### src/rtl/clk_ratio_meter_if.sv
// -----------------------------------------------------------------------------
// clk_ratio_meter_if
// Bundles the measurement control inputs and the result outputs of
// clk_ratio_meter. The clock and reset stay plain ports on the meter.
//
//   i_en          enable; low returns the meter to IDLE
//   i_div_clk     slow clock / strobe being measured (same i_clk domain)
//   o_ratio       last measured period in i_clk cycles
//   o_ratio_valid one-cycle pulse when o_ratio is updated
//   o_locked      the same period has been seen LOCK_COUNT times in a row
//   o_overflow    sticky: a period ran past the counter range
//   o_high_time   high cycles within the last measured period (0 when the
//                 duty-cycle option is not built)
//
// Modports:
//   master - drives i_en / i_div_clk and observes the results
//   slave  - the meter itself
// RATIO_WIDTH must match the RATIO_WIDTH of the connected meter.
// -----------------------------------------------------------------------------
interface clk_ratio_meter_if #(
    parameter int RATIO_WIDTH = 8
);
    logic                   i_en;
    logic                   i_div_clk;
    logic [RATIO_WIDTH-1:0] o_ratio;
    logic                   o_ratio_valid;
    logic                   o_locked;
    logic                   o_overflow;
    logic [RATIO_WIDTH-1:0] o_high_time;

    modport master (
        output i_en,
        output i_div_clk,
        input  o_ratio,
        input  o_ratio_valid,
        input  o_locked,
        input  o_overflow,
        input  o_high_time
    );

    modport slave (
        input  i_en,
        input  i_div_clk,
        output o_ratio,
        output o_ratio_valid,
        output o_locked,
        output o_overflow,
        output o_high_time
    );
endinterface

### src/rtl/clk_ratio_meter.sv
// -----------------------------------------------------------------------------
// clk_ratio_meter
// Measures the period of a slow, same-domain divided clock or strobe in units
// of i_clk and reports it as an integer ratio. A divider programmed with
// ratio R produces a signal this block reports as R. Lock is declared after
// LOCK_COUNT consecutive identical periods; a period longer than the counter
// range raises a sticky overflow flag.
//
// Parameters:
//   RATIO_WIDTH  width of the period counter and of o_ratio (max period
//                2^RATIO_WIDTH-1, min period 2)
//   LOCK_COUNT   consecutive identical periods needed for lock, 2..15
//
// Ports:
//   i_clk   system clock, rising edge
//   i_rst   synchronous active-high reset, highest priority
//   bus     clk_ratio_meter_if.slave (i_en, i_div_clk in; results out)
//
// Optional feature:
//   CLK_RATIO_METER_DUTY_EN  when defined, a high-time counter is built and
//   o_high_time reports the number of high cycles in the last period. When
//   not defined, o_high_time is tied to 0.
//
// i_div_clk is sampled directly; it must already be synchronous to i_clk.
// All outputs are registered.
// -----------------------------------------------------------------------------
module clk_ratio_meter #(
    parameter int RATIO_WIDTH = 8,
    parameter int LOCK_COUNT  = 4
) (
    input  logic             i_clk,
    input  logic             i_rst,
    clk_ratio_meter_if.slave bus
);

    typedef enum logic [1:0] {
        ST_IDLE    = 2'd0,
        ST_SEARCH  = 2'd1,
        ST_MEASURE = 2'd2,
        ST_LOCKED  = 2'd3
    } state_t;

    localparam logic [RATIO_WIDTH-1:0] CNT_ZERO  = {RATIO_WIDTH{1'b0}};
    localparam logic [RATIO_WIDTH-1:0] CNT_ONE   = {{(RATIO_WIDTH-1){1'b0}}, 1'b1};
    localparam logic [RATIO_WIDTH-1:0] CNT_MAX   = {RATIO_WIDTH{1'b1}};
    localparam logic [3:0]             MCNT_LOCK = 4'(LOCK_COUNT);

    state_t                 state_q,  state_d;
    logic                   prev_q;
    logic [RATIO_WIDTH-1:0] cnt_q,    cnt_d;
    logic [RATIO_WIDTH-1:0] ratio_q,  ratio_d;
    logic [3:0]             mcnt_q,   mcnt_d;
    logic                   valid_q,  valid_d;
    logic                   locked_q, locked_d;
    logic                   ovf_q,    ovf_d;

    logic                   rise_s;
    logic                   in_meas_s;
    logic                   wrap_s;
    logic [3:0]             mcnt_hit_s;

    assign rise_s    = bus.i_div_clk & ~prev_q;
    assign in_meas_s = (state_q == ST_MEASURE) || (state_q == ST_LOCKED);
    // A rise on the all-ones count is still a valid period; only a missing
    // rise there means the period does not fit the counter.
    assign wrap_s    = (cnt_q == CNT_MAX) & ~rise_s;

    // Match-counter value to use when a period completes: a repeat of the
    // previous period extends the run (saturating at the lock threshold),
    // anything else, or the first period after a restart, starts a new run.
    always_comb begin
        mcnt_hit_s = 4'd1;
        if ((cnt_q == ratio_q) && (mcnt_q != 4'd0)) begin
            if (mcnt_q >= MCNT_LOCK) begin
                mcnt_hit_s = MCNT_LOCK;
            end else begin
                mcnt_hit_s = mcnt_q + 4'd1;
            end
        end else begin
            mcnt_hit_s = 4'd1;
        end
    end

    // Next-state and next-output computation for the measurement FSM.
    always_comb begin
        state_d  = state_q;
        cnt_d    = cnt_q;
        ratio_d  = ratio_q;
        mcnt_d   = mcnt_q;
        valid_d  = 1'b0;
        locked_d = locked_q;
        ovf_d    = ovf_q;

        if (!bus.i_en) begin
            // Disable discards any partial period and clears status; the
            // last reported ratio is kept.
            state_d  = ST_IDLE;
            cnt_d    = CNT_ZERO;
            mcnt_d   = 4'd0;
            locked_d = 1'b0;
            ovf_d    = 1'b0;
        end else begin
            case (state_q)
                ST_IDLE: begin
                    state_d = ST_SEARCH;
                end
                ST_SEARCH: begin
                    // The first rise only marks the start of a period.
                    if (rise_s) begin
                        cnt_d   = CNT_ONE;
                        state_d = ST_MEASURE;
                    end else begin
                        cnt_d   = cnt_q;
                    end
                end
                ST_MEASURE, ST_LOCKED: begin
                    if (rise_s) begin
                        ratio_d = cnt_q;
                        valid_d = 1'b1;
                        cnt_d   = CNT_ONE;
                        mcnt_d  = mcnt_hit_s;
                        if (mcnt_hit_s == MCNT_LOCK) begin
                            locked_d = 1'b1;
                            state_d  = ST_LOCKED;
                        end else begin
                            // Covers both "not yet locked" and "locked but
                            // the period changed" (run restarted at 1).
                            locked_d = 1'b0;
                            state_d  = ST_MEASURE;
                        end
                    end else if (wrap_s) begin
                        ovf_d    = 1'b1;
                        locked_d = 1'b0;
                        mcnt_d   = 4'd0;
                        cnt_d    = CNT_ZERO;
                        state_d  = ST_SEARCH;
                    end else begin
                        cnt_d    = cnt_q + CNT_ONE;
                    end
                end
                default: begin
                    state_d  = ST_IDLE;
                    cnt_d    = CNT_ZERO;
                    mcnt_d   = 4'd0;
                    locked_d = 1'b0;
                end
            endcase
        end
    end

    // State and output registers with synchronous reset.
    always_ff @(posedge i_clk) begin
        if (i_rst) begin
            state_q  <= ST_IDLE;
            prev_q   <= 1'b0;
            cnt_q    <= CNT_ZERO;
            ratio_q  <= CNT_ZERO;
            mcnt_q   <= 4'd0;
            valid_q  <= 1'b0;
            locked_q <= 1'b0;
            ovf_q    <= 1'b0;
        end else begin
            state_q  <= state_d;
            prev_q   <= bus.i_div_clk;
            cnt_q    <= cnt_d;
            ratio_q  <= ratio_d;
            mcnt_q   <= mcnt_d;
            valid_q  <= valid_d;
            locked_q <= locked_d;
            ovf_q    <= ovf_d;
        end
    end

    assign bus.o_ratio       = ratio_q;
    assign bus.o_ratio_valid = valid_q;
    assign bus.o_locked      = locked_q;
    assign bus.o_overflow    = ovf_q;

`ifdef CLK_RATIO_METER_DUTY_EN
    logic [RATIO_WIDTH-1:0] hcnt_q, hcnt_d;
    logic [RATIO_WIDTH-1:0] high_q, high_d;

    // High-time counter: counts high cycles alongside cnt (the rise cycle
    // itself counts as one) and is captured together with o_ratio.
    always_comb begin
        hcnt_d = hcnt_q;
        high_d = high_q;
        if (!bus.i_en || (state_q == ST_IDLE) || (in_meas_s && wrap_s)) begin
            hcnt_d = CNT_ZERO;
        end else if (rise_s && ((state_q == ST_SEARCH) || in_meas_s)) begin
            if (in_meas_s) begin
                high_d = hcnt_q;
            end else begin
                high_d = high_q;
            end
            hcnt_d = CNT_ONE;
        end else if (in_meas_s) begin
            hcnt_d = hcnt_q + {{(RATIO_WIDTH-1){1'b0}}, bus.i_div_clk};
        end else begin
            hcnt_d = hcnt_q;
        end
    end

    // High-time registers with synchronous reset.
    always_ff @(posedge i_clk) begin
        if (i_rst) begin
            hcnt_q <= CNT_ZERO;
            high_q <= CNT_ZERO;
        end else begin
            hcnt_q <= hcnt_d;
            high_q <= high_d;
        end
    end

    assign bus.o_high_time = high_q;
`else
    assign bus.o_high_time = {RATIO_WIDTH{1'b0}};
`endif

endmodule

### src/flat_wrapper.sv
// flat-port wrapper written by rule: the top's interface ports become plain ports
module clk_ratio_meter_flat 
#(
    parameter int RATIO_WIDTH = 8,
    parameter int LOCK_COUNT  = 4
)
  (i_clk, i_rst, bus_i_en, bus_i_div_clk, bus_o_ratio, bus_o_ratio_valid, bus_o_locked, bus_o_overflow, bus_o_high_time);
  clk_ratio_meter_if #(.RATIO_WIDTH(RATIO_WIDTH)) bus_i ();
  input  logic i_clk;
  input  logic i_rst;
  input wire logic [$bits(bus_i.i_en)-1:0] bus_i_en;
  input wire logic [$bits(bus_i.i_div_clk)-1:0] bus_i_div_clk;
  output wire logic [$bits(bus_i.o_ratio)-1:0] bus_o_ratio;
  output wire logic [$bits(bus_i.o_ratio_valid)-1:0] bus_o_ratio_valid;
  output wire logic [$bits(bus_i.o_locked)-1:0] bus_o_locked;
  output wire logic [$bits(bus_i.o_overflow)-1:0] bus_o_overflow;
  output wire logic [$bits(bus_i.o_high_time)-1:0] bus_o_high_time;
  assign bus_i.i_en = bus_i_en;
  assign bus_i.i_div_clk = bus_i_div_clk;
  assign bus_o_ratio = bus_i.o_ratio;
  assign bus_o_ratio_valid = bus_i.o_ratio_valid;
  assign bus_o_locked = bus_i.o_locked;
  assign bus_o_overflow = bus_i.o_overflow;
  assign bus_o_high_time = bus_i.o_high_time;
  clk_ratio_meter #(.RATIO_WIDTH(RATIO_WIDTH), .LOCK_COUNT(LOCK_COUNT)) u_core (.i_clk(i_clk), .i_rst(i_rst), .bus(bus_i));
endmodule
### config.mk
export PLATFORM = asap7
export DESIGN_NAME = clk_ratio_meter_flat
export DESIGN_NICKNAME = d
export VERILOG_FILES = /design/src/rtl/clk_ratio_meter_if.sv /design/src/rtl/clk_ratio_meter.sv /design/src/flat_wrapper.sv
export SDC_FILE = /design/constraint.sdc
export NUM_CORES = 1
export LEC_CHECK = 0
export BUFFER_PORTS_ARGS = -buffer_cell BUFx2_ASAP7_75t_R
export CORE_MARGIN = 1.5
export CORE_UTILIZATION = 58
export CORNER = BC
export CTS_BUF_LIST = BUFx4_ASAP7_75t_R BUFx8_ASAP7_75t_R
export DETAILED_ROUTE_END_ITERATION = 7
export PLACE_DENSITY = 0.89
export REMOVE_ABC_BUFFERS = 1
export SYNTH_ARGS = -nofsm -noshare
export SYNTH_HDL_FRONTEND = slang
export SYNTH_SLANG_ARGS = --single-unit
### constraint.sdc
# times in ps, capacitances in fF
create_clock -name i_clk -period 411 [get_ports i_clk]
set_clock_uncertainty 20 [all_clocks]
set_input_delay 123.3 -clock i_clk [delete_from_list [all_inputs] [get_ports i_clk]]
set_output_delay 123.3 -clock i_clk [all_outputs]
set_load 2 [all_outputs]
== After elaboration in Yosys (flattened, before gate mapping) ==
Index checks and enable logic that the tools add are counted.
Widths: inputs -> output; s select.

* Magnitude comparators: 1
* Reduce and logical (&&, ||, !) cells: 13
* Muxes and demuxes: 17
* Eq/ne operators: 8
* Bitwise logic cells: 6
* Add/subtract/negate cells: 2

{| class="wikitable"
|+ Operators with widths
! cell !! count
|-
| $mux 8 || 3
|-
| $mux 4 || 4
|-
| $pmux 8 s2 || 1
|-
| $add 8x1->8 const B || 1
|-
| $eq 8x8->1 || 1
|-
| $eq 8x8->1 const B || 1
|-
| $mux 2 || 3
|-
| $pmux 2 s3 || 1
|-
| $reduce_and 2->1 || 3
|-
| $reduce_and 3->1 || 2
|-
| $mux 1 || 5
|-
| $add 4x1->4 const B || 1
|-
| $eq 2x2->1 const B || 2
|-
| $eq 4x3->1 const B || 1
|-
| $ge 4x3->1 const B || 1
|-
| $not 1->1 || 4
|-
| $reduce_bool 2->1 || 2
|-
| $reduce_bool 4->1 || 1
|-
| $reduce_or 2->1 || 2
|-
| $ne 3x1->1 const B || 1
|-
| $reduce_or 3->1 || 1
|-
| $and 1x1->1 || 2
|-
| $eq 2x1->1 const B || 1
|-
| $logic_not 2->1 || 1
|-
| 2 further kinds || 2
|}

* Register bits after elaboration: 26
* Input port bits: 4
* Word-level logic and storage cells: 55
* Output and inout port bits: 19

== Logic depth before layout (Yosys ltp) ==
* Word-level depth: 7
* Depth in mapped cells: 6
* Mapped depth without buffers: 5

== Worst setup path after synthesis ==
Ideal clock, no wire load.

* Path kind: input to register
* Start point: input port bus_i_div_clk
* End point: register u_core.cnt_q[6]
* Path buffers: 1
* Setup slack: 131.5 ps
* Required time: 375.7 ps
* Arrival time: 244.2 ps
* Library setup time: 15.3 ps
* Stages: 6
* Cell sequence: NAND2x2 -> OA21x2 -> BUFx2 -> OR4x1 -> XNOR2x2 -> AND3x1

* Longest elaborated chain between the ends: 6
* Elaborated cells between the ends (all ways): 8
* Classes of those cells: eq/ne (1); mux (3); bitwise (3); reduce/logical (1)

{| class="wikitable"
|+ RTL lines
! element !! RTL line !! source
|-
| start, declared || flat_wrapper.sv:12 || <nowiki>input wire logic [$bits(bus_i.i_div_clk)-1:0] bus_i_div_clk;</nowiki>
|-
| $and 1x1->1 (*) || clk_ratio_meter.sv:62 || <nowiki>assign rise_s = bus.i_div_clk & ~prev_q;</nowiki>
|-
| $not 1->1 || clk_ratio_meter.sv:66 || <nowiki>assign wrap_s = (cnt_q == CNT_MAX) & ~rise_s;</nowiki>
|-
| $and 1x1->1 || clk_ratio_meter.sv:66 ||
|-
| $mux 8 || clk_ratio_meter.sv:131 || <nowiki>end else if (wrap_s) begin</nowiki>
|-
| $mux 8 || clk_ratio_meter.sv:117 || <nowiki>if (rise_s) begin</nowiki>
|-
| $pmux 8 s2 || clk_ratio_meter.sv:103 || <nowiki>case (state_q)</nowiki>
|-
| end signal, assigned || clk_ratio_meter.sv:165 || <nowiki>cnt_q <= cnt_d;</nowiki>
|-
| end, declared || clk_ratio_meter.sv:50 || <nowiki>logic [RATIO_WIDTH-1:0] cnt_q, cnt_d;</nowiki>
|}

Every way passes the cells marked *; elsewhere a longest branch is shown, timed or not.
A chain may end at the register's enable or synchronous reset.

==> results_dict.tcl <==
set metrics [dict create \
    dieArea_um2 73.7 \
    viasPerCell 5.82 \
    yosys_register_bits 24 \
    multiInputGateArea_um2 8.82 \
    gp_congestion 0.487 \
    setup_tns_ps 0 \
    startpoint_type "flip-flop" \
    required_ps 268 \
    tightest_slew_ps 65.6 \
    leakagePower_nw 12.5 \
    syn_inst 148 \
    post-route-period-util 0.630 \
    holdBufCountCts 0 \
    switching_share 0.230 \
    grt.overflow.total 0 \
    cts_setup_buffers 0 \
    m3_usage 0.102 \
    area_growth_pct 9.03 \
    synth_warnings 1 \
    start_util 0.602 \
    route.m3.wl_um 142 \
    cts_tree "done" \
    grt_pass1_wl_um 496 \
    drive_above_1_share 0.306 \
    clockPowerShare 0.300 \
    core_um2 30.0 \
    root_buffer "BUFx4" \
    cap_viol_max_count 0 \
    die_h_um 8.58 \
    io_pins 23 \
    routed_wl_um 292 \
    clock_path_buffers 2 \
    clk_latency_ps 39 \
    rows 20 \
    synth_area_um2 18.1 \
    slew_viol_final 0 \
    totalPowerFinal_mw 0.143 \
    cp-end-kind "primary output" \
    fmax_mhz 3860 \
    grt_max_degree 13 \
    fin_util 0.656 \
    cpPeakStageDelay_ps 47 \
    n_fill_cell 164 \
    path_cells "INVx1, BUFx2" \
    pre_cts_slack_ps 120 \
    comb_power_share 0.073 \
    n_antenna_cell 0 \
    ys_seq_area_frac 0.387 \
    ys_types 24 \
    drt_iter0_drc 48 \
    clk_pin_slew_ps 18 \
    hold_viol 0 \
    synth_comb_area_leader "compound AO/OA/AOI/OAI gates" \
    synth.avg_cell_area_um2 0.122 \
    drc_errors 0 \
    wl_m4_um 23 \
    final_nets 163 \
    synthAdderAreaFrac 0 \
    ant_nets 0 \
    worstPathArrival_ps 116 \
    setup_viol 0 \
    hold_end "u_core.bus.o_overflow" \
    rsz0062_at_grt "no" \
    hold_depth 2 \
    ctsHtreeMaxLevel 1 \
    cts_made_buffers 3 \
    power_switching_mw 0.0329 \
    peakVddDrop_mv 3.38 \
    wl_m2_um 117 \
    synth-simple-area-share 0.206 \
    gr-usage-m4 0.0195 \
    grt_pass1_vias 1185 \
    period_minus_slack_ps 259 \
    grt_usage 0.0498 \
    wire_per_inst_um 1.48 \
    rr_startpoint "u_core.cnt_q[0]" \
    p_per_area_nw_per_um2 7260 \
    fin_ws_ps 152 \
    p_int_mw 0.110 \
    critPathMaxFanout 5 \
    fp.dieW_um 8.58 \
    cpMaxStageDelayCell "DFFHQNx1" \
    min_from "u_core.bus.o_overflow" \
    seq_power_share 0.627 \
    cts_sinks 24 \
    maxSlewHeadroom 0.795 \
    worstHoldPathType "flip-flop to flip-flop" \
    vias 1146 \
    busiest_layer "M2" \
    synth_compound_area_frac 0.210 \
    grt_util_m2 0.103 \
    rr_worst_depth 5 \
    crit_type "flip-flop to primary output" \
    critical_path_buf_inv_count 2 \
    post_cts_resize_count 0 \
    hpwl_um 238 \
    rr_endpoint "u_core.mcnt_q[1]" \
    crit_family "flip-flops" \
    r2r_slack_ps 180 \
    port_buffers 14 \
    first_pass_iters 2 \
    layout.area.seq_um2 7.00 \
    yosys.area_share.xor_xnor 0.0718 \
    outcome "completed" \
]
-- kinds of logic (layout without fill, tap and decap cells) --
kind of cell    Yosys count  after routing
flops                    24             24
simple gates             40             40
xor+xnor                  8              8
buf+inv                  39             41
other cells               1              8
compound gates           36             36
-- power groups by stage --
stage	logic, mW	registers (mW)	clock network [mW]
global placement	0.0102	0.0930	0
global route	0.0109	0.0897	0.0459
CTS	0.0103	0.0897	0.0433
detailed placement	0.0103	0.0930	0
finish	0.0104	0.0897	0.0429
floorplan	0.00792	0.0929	0
-- layout by cell type, fill, tap and decap left out, types with 7 or more instances in the layout --
cell,netlist,routed
AO21x1,12,12
NAND2x1,7,7
INVx1,24,24
DFFHQNx1,24,24
BUFx2,14,14
AND3x1,8,8
TIELOx1,1,8
OR4x1,7,7
OA211x2,10,10
-- layer usage --
layer  up-vias  part of all wire
M1         494                 -
M2         583              0.40
M3          58              0.49
M4          11             0.079
M5           0             0.027
M6           0                 0
M7           -                 0
-- how the worst max path moves through the flow --
stage	start	end	slack, ps	cells past startpoint
floorplan	bus_i_div_clk	u_core.cnt_q[6]	143	5
global placement	bus_i_div_clk	u_core.cnt_q[6]	121	6
detailed placement	bus_i_div_clk	u_core.cnt_q[6]	120	6
CTS	u_core.mcnt_q[2]	bus_o_locked	151	2
global route	u_core.mcnt_q[2]	bus_o_locked	147	2
finish	u_core.mcnt_q[2]	bus_o_locked	152	2
-- registers in the layout, summed over array words and instances, names as in the netlist --
signal                    flops
u_core.bus.o_overflow         1
u_core.bus.o_ratio            8
u_core.bus.o_ratio_valid      1
u_core.cnt_q                  8
u_core.mcnt_q                 3
u_core.prev_q                 1
u_core.state_q                2
-- worst reg2reg max path, stage by stage, from the launching register on --
cell      delay (ps)
DFFHQNx1          65
XOR2x2            30
OR4x1             27
OR4x1             32
OR5x1             37
AOI21x1           10
-- final cells by class --
| cell class | instances | share of cell area |
|---|---|---|
| tie | 8 | 0.0178 |
| timing repair buffer | 14 | 0.0518 |
| tap | 40 | 0.0592 |
| inverter | 24 | 0.0533 |
| multi-input combinational | 84 | 0.447 |
| clock buffer | 3 | 0.0155 |
| sequential | 24 | 0.355 |
-- per-stage QoR --
step / hold WS (ps) / std cells / cell area (um^2)
finish: 27.2 / 197 / 19.7
global route: 28.2 / 197 / 19.7
CTS: 27.0 / 197 / 19.7
detailed placement: 26.4 / 194 / 19.4
global placement: 26.0 / 194 / 19.4
floorplan: 24.6 / 140 / 17.2
-- cells in the mapped netlist --
master	count	share of area
AND2x2	4	0.019
AND3x1	8	0.039
AO21x1	12	0.058
AO22x1	2	0.015
AO32x1	1	0.0065
AOI21x1	3	0.019
BUFx2	14	0.056
BUFx6f	1	0.0081
DFFHQNx1	24	0.39
INVx1	24	0.058
NAND2x1	7	0.034
NAND2x2	1	0.0081
NOR2x1	4	0.019
OA211x2	10	0.065
OA21x2	5	0.028
OAI21x1	3	0.019
OR2x2	4	0.019
OR3x1	3	0.015
OR4x1	7	0.040
OR5x1	2	0.013
TIELOx1	1	0.0024
XNOR2x2	2	0.018
XOR2x1	1	0.0097
XOR2x2	5	0.044
Power figures use the tool's default switching activity.
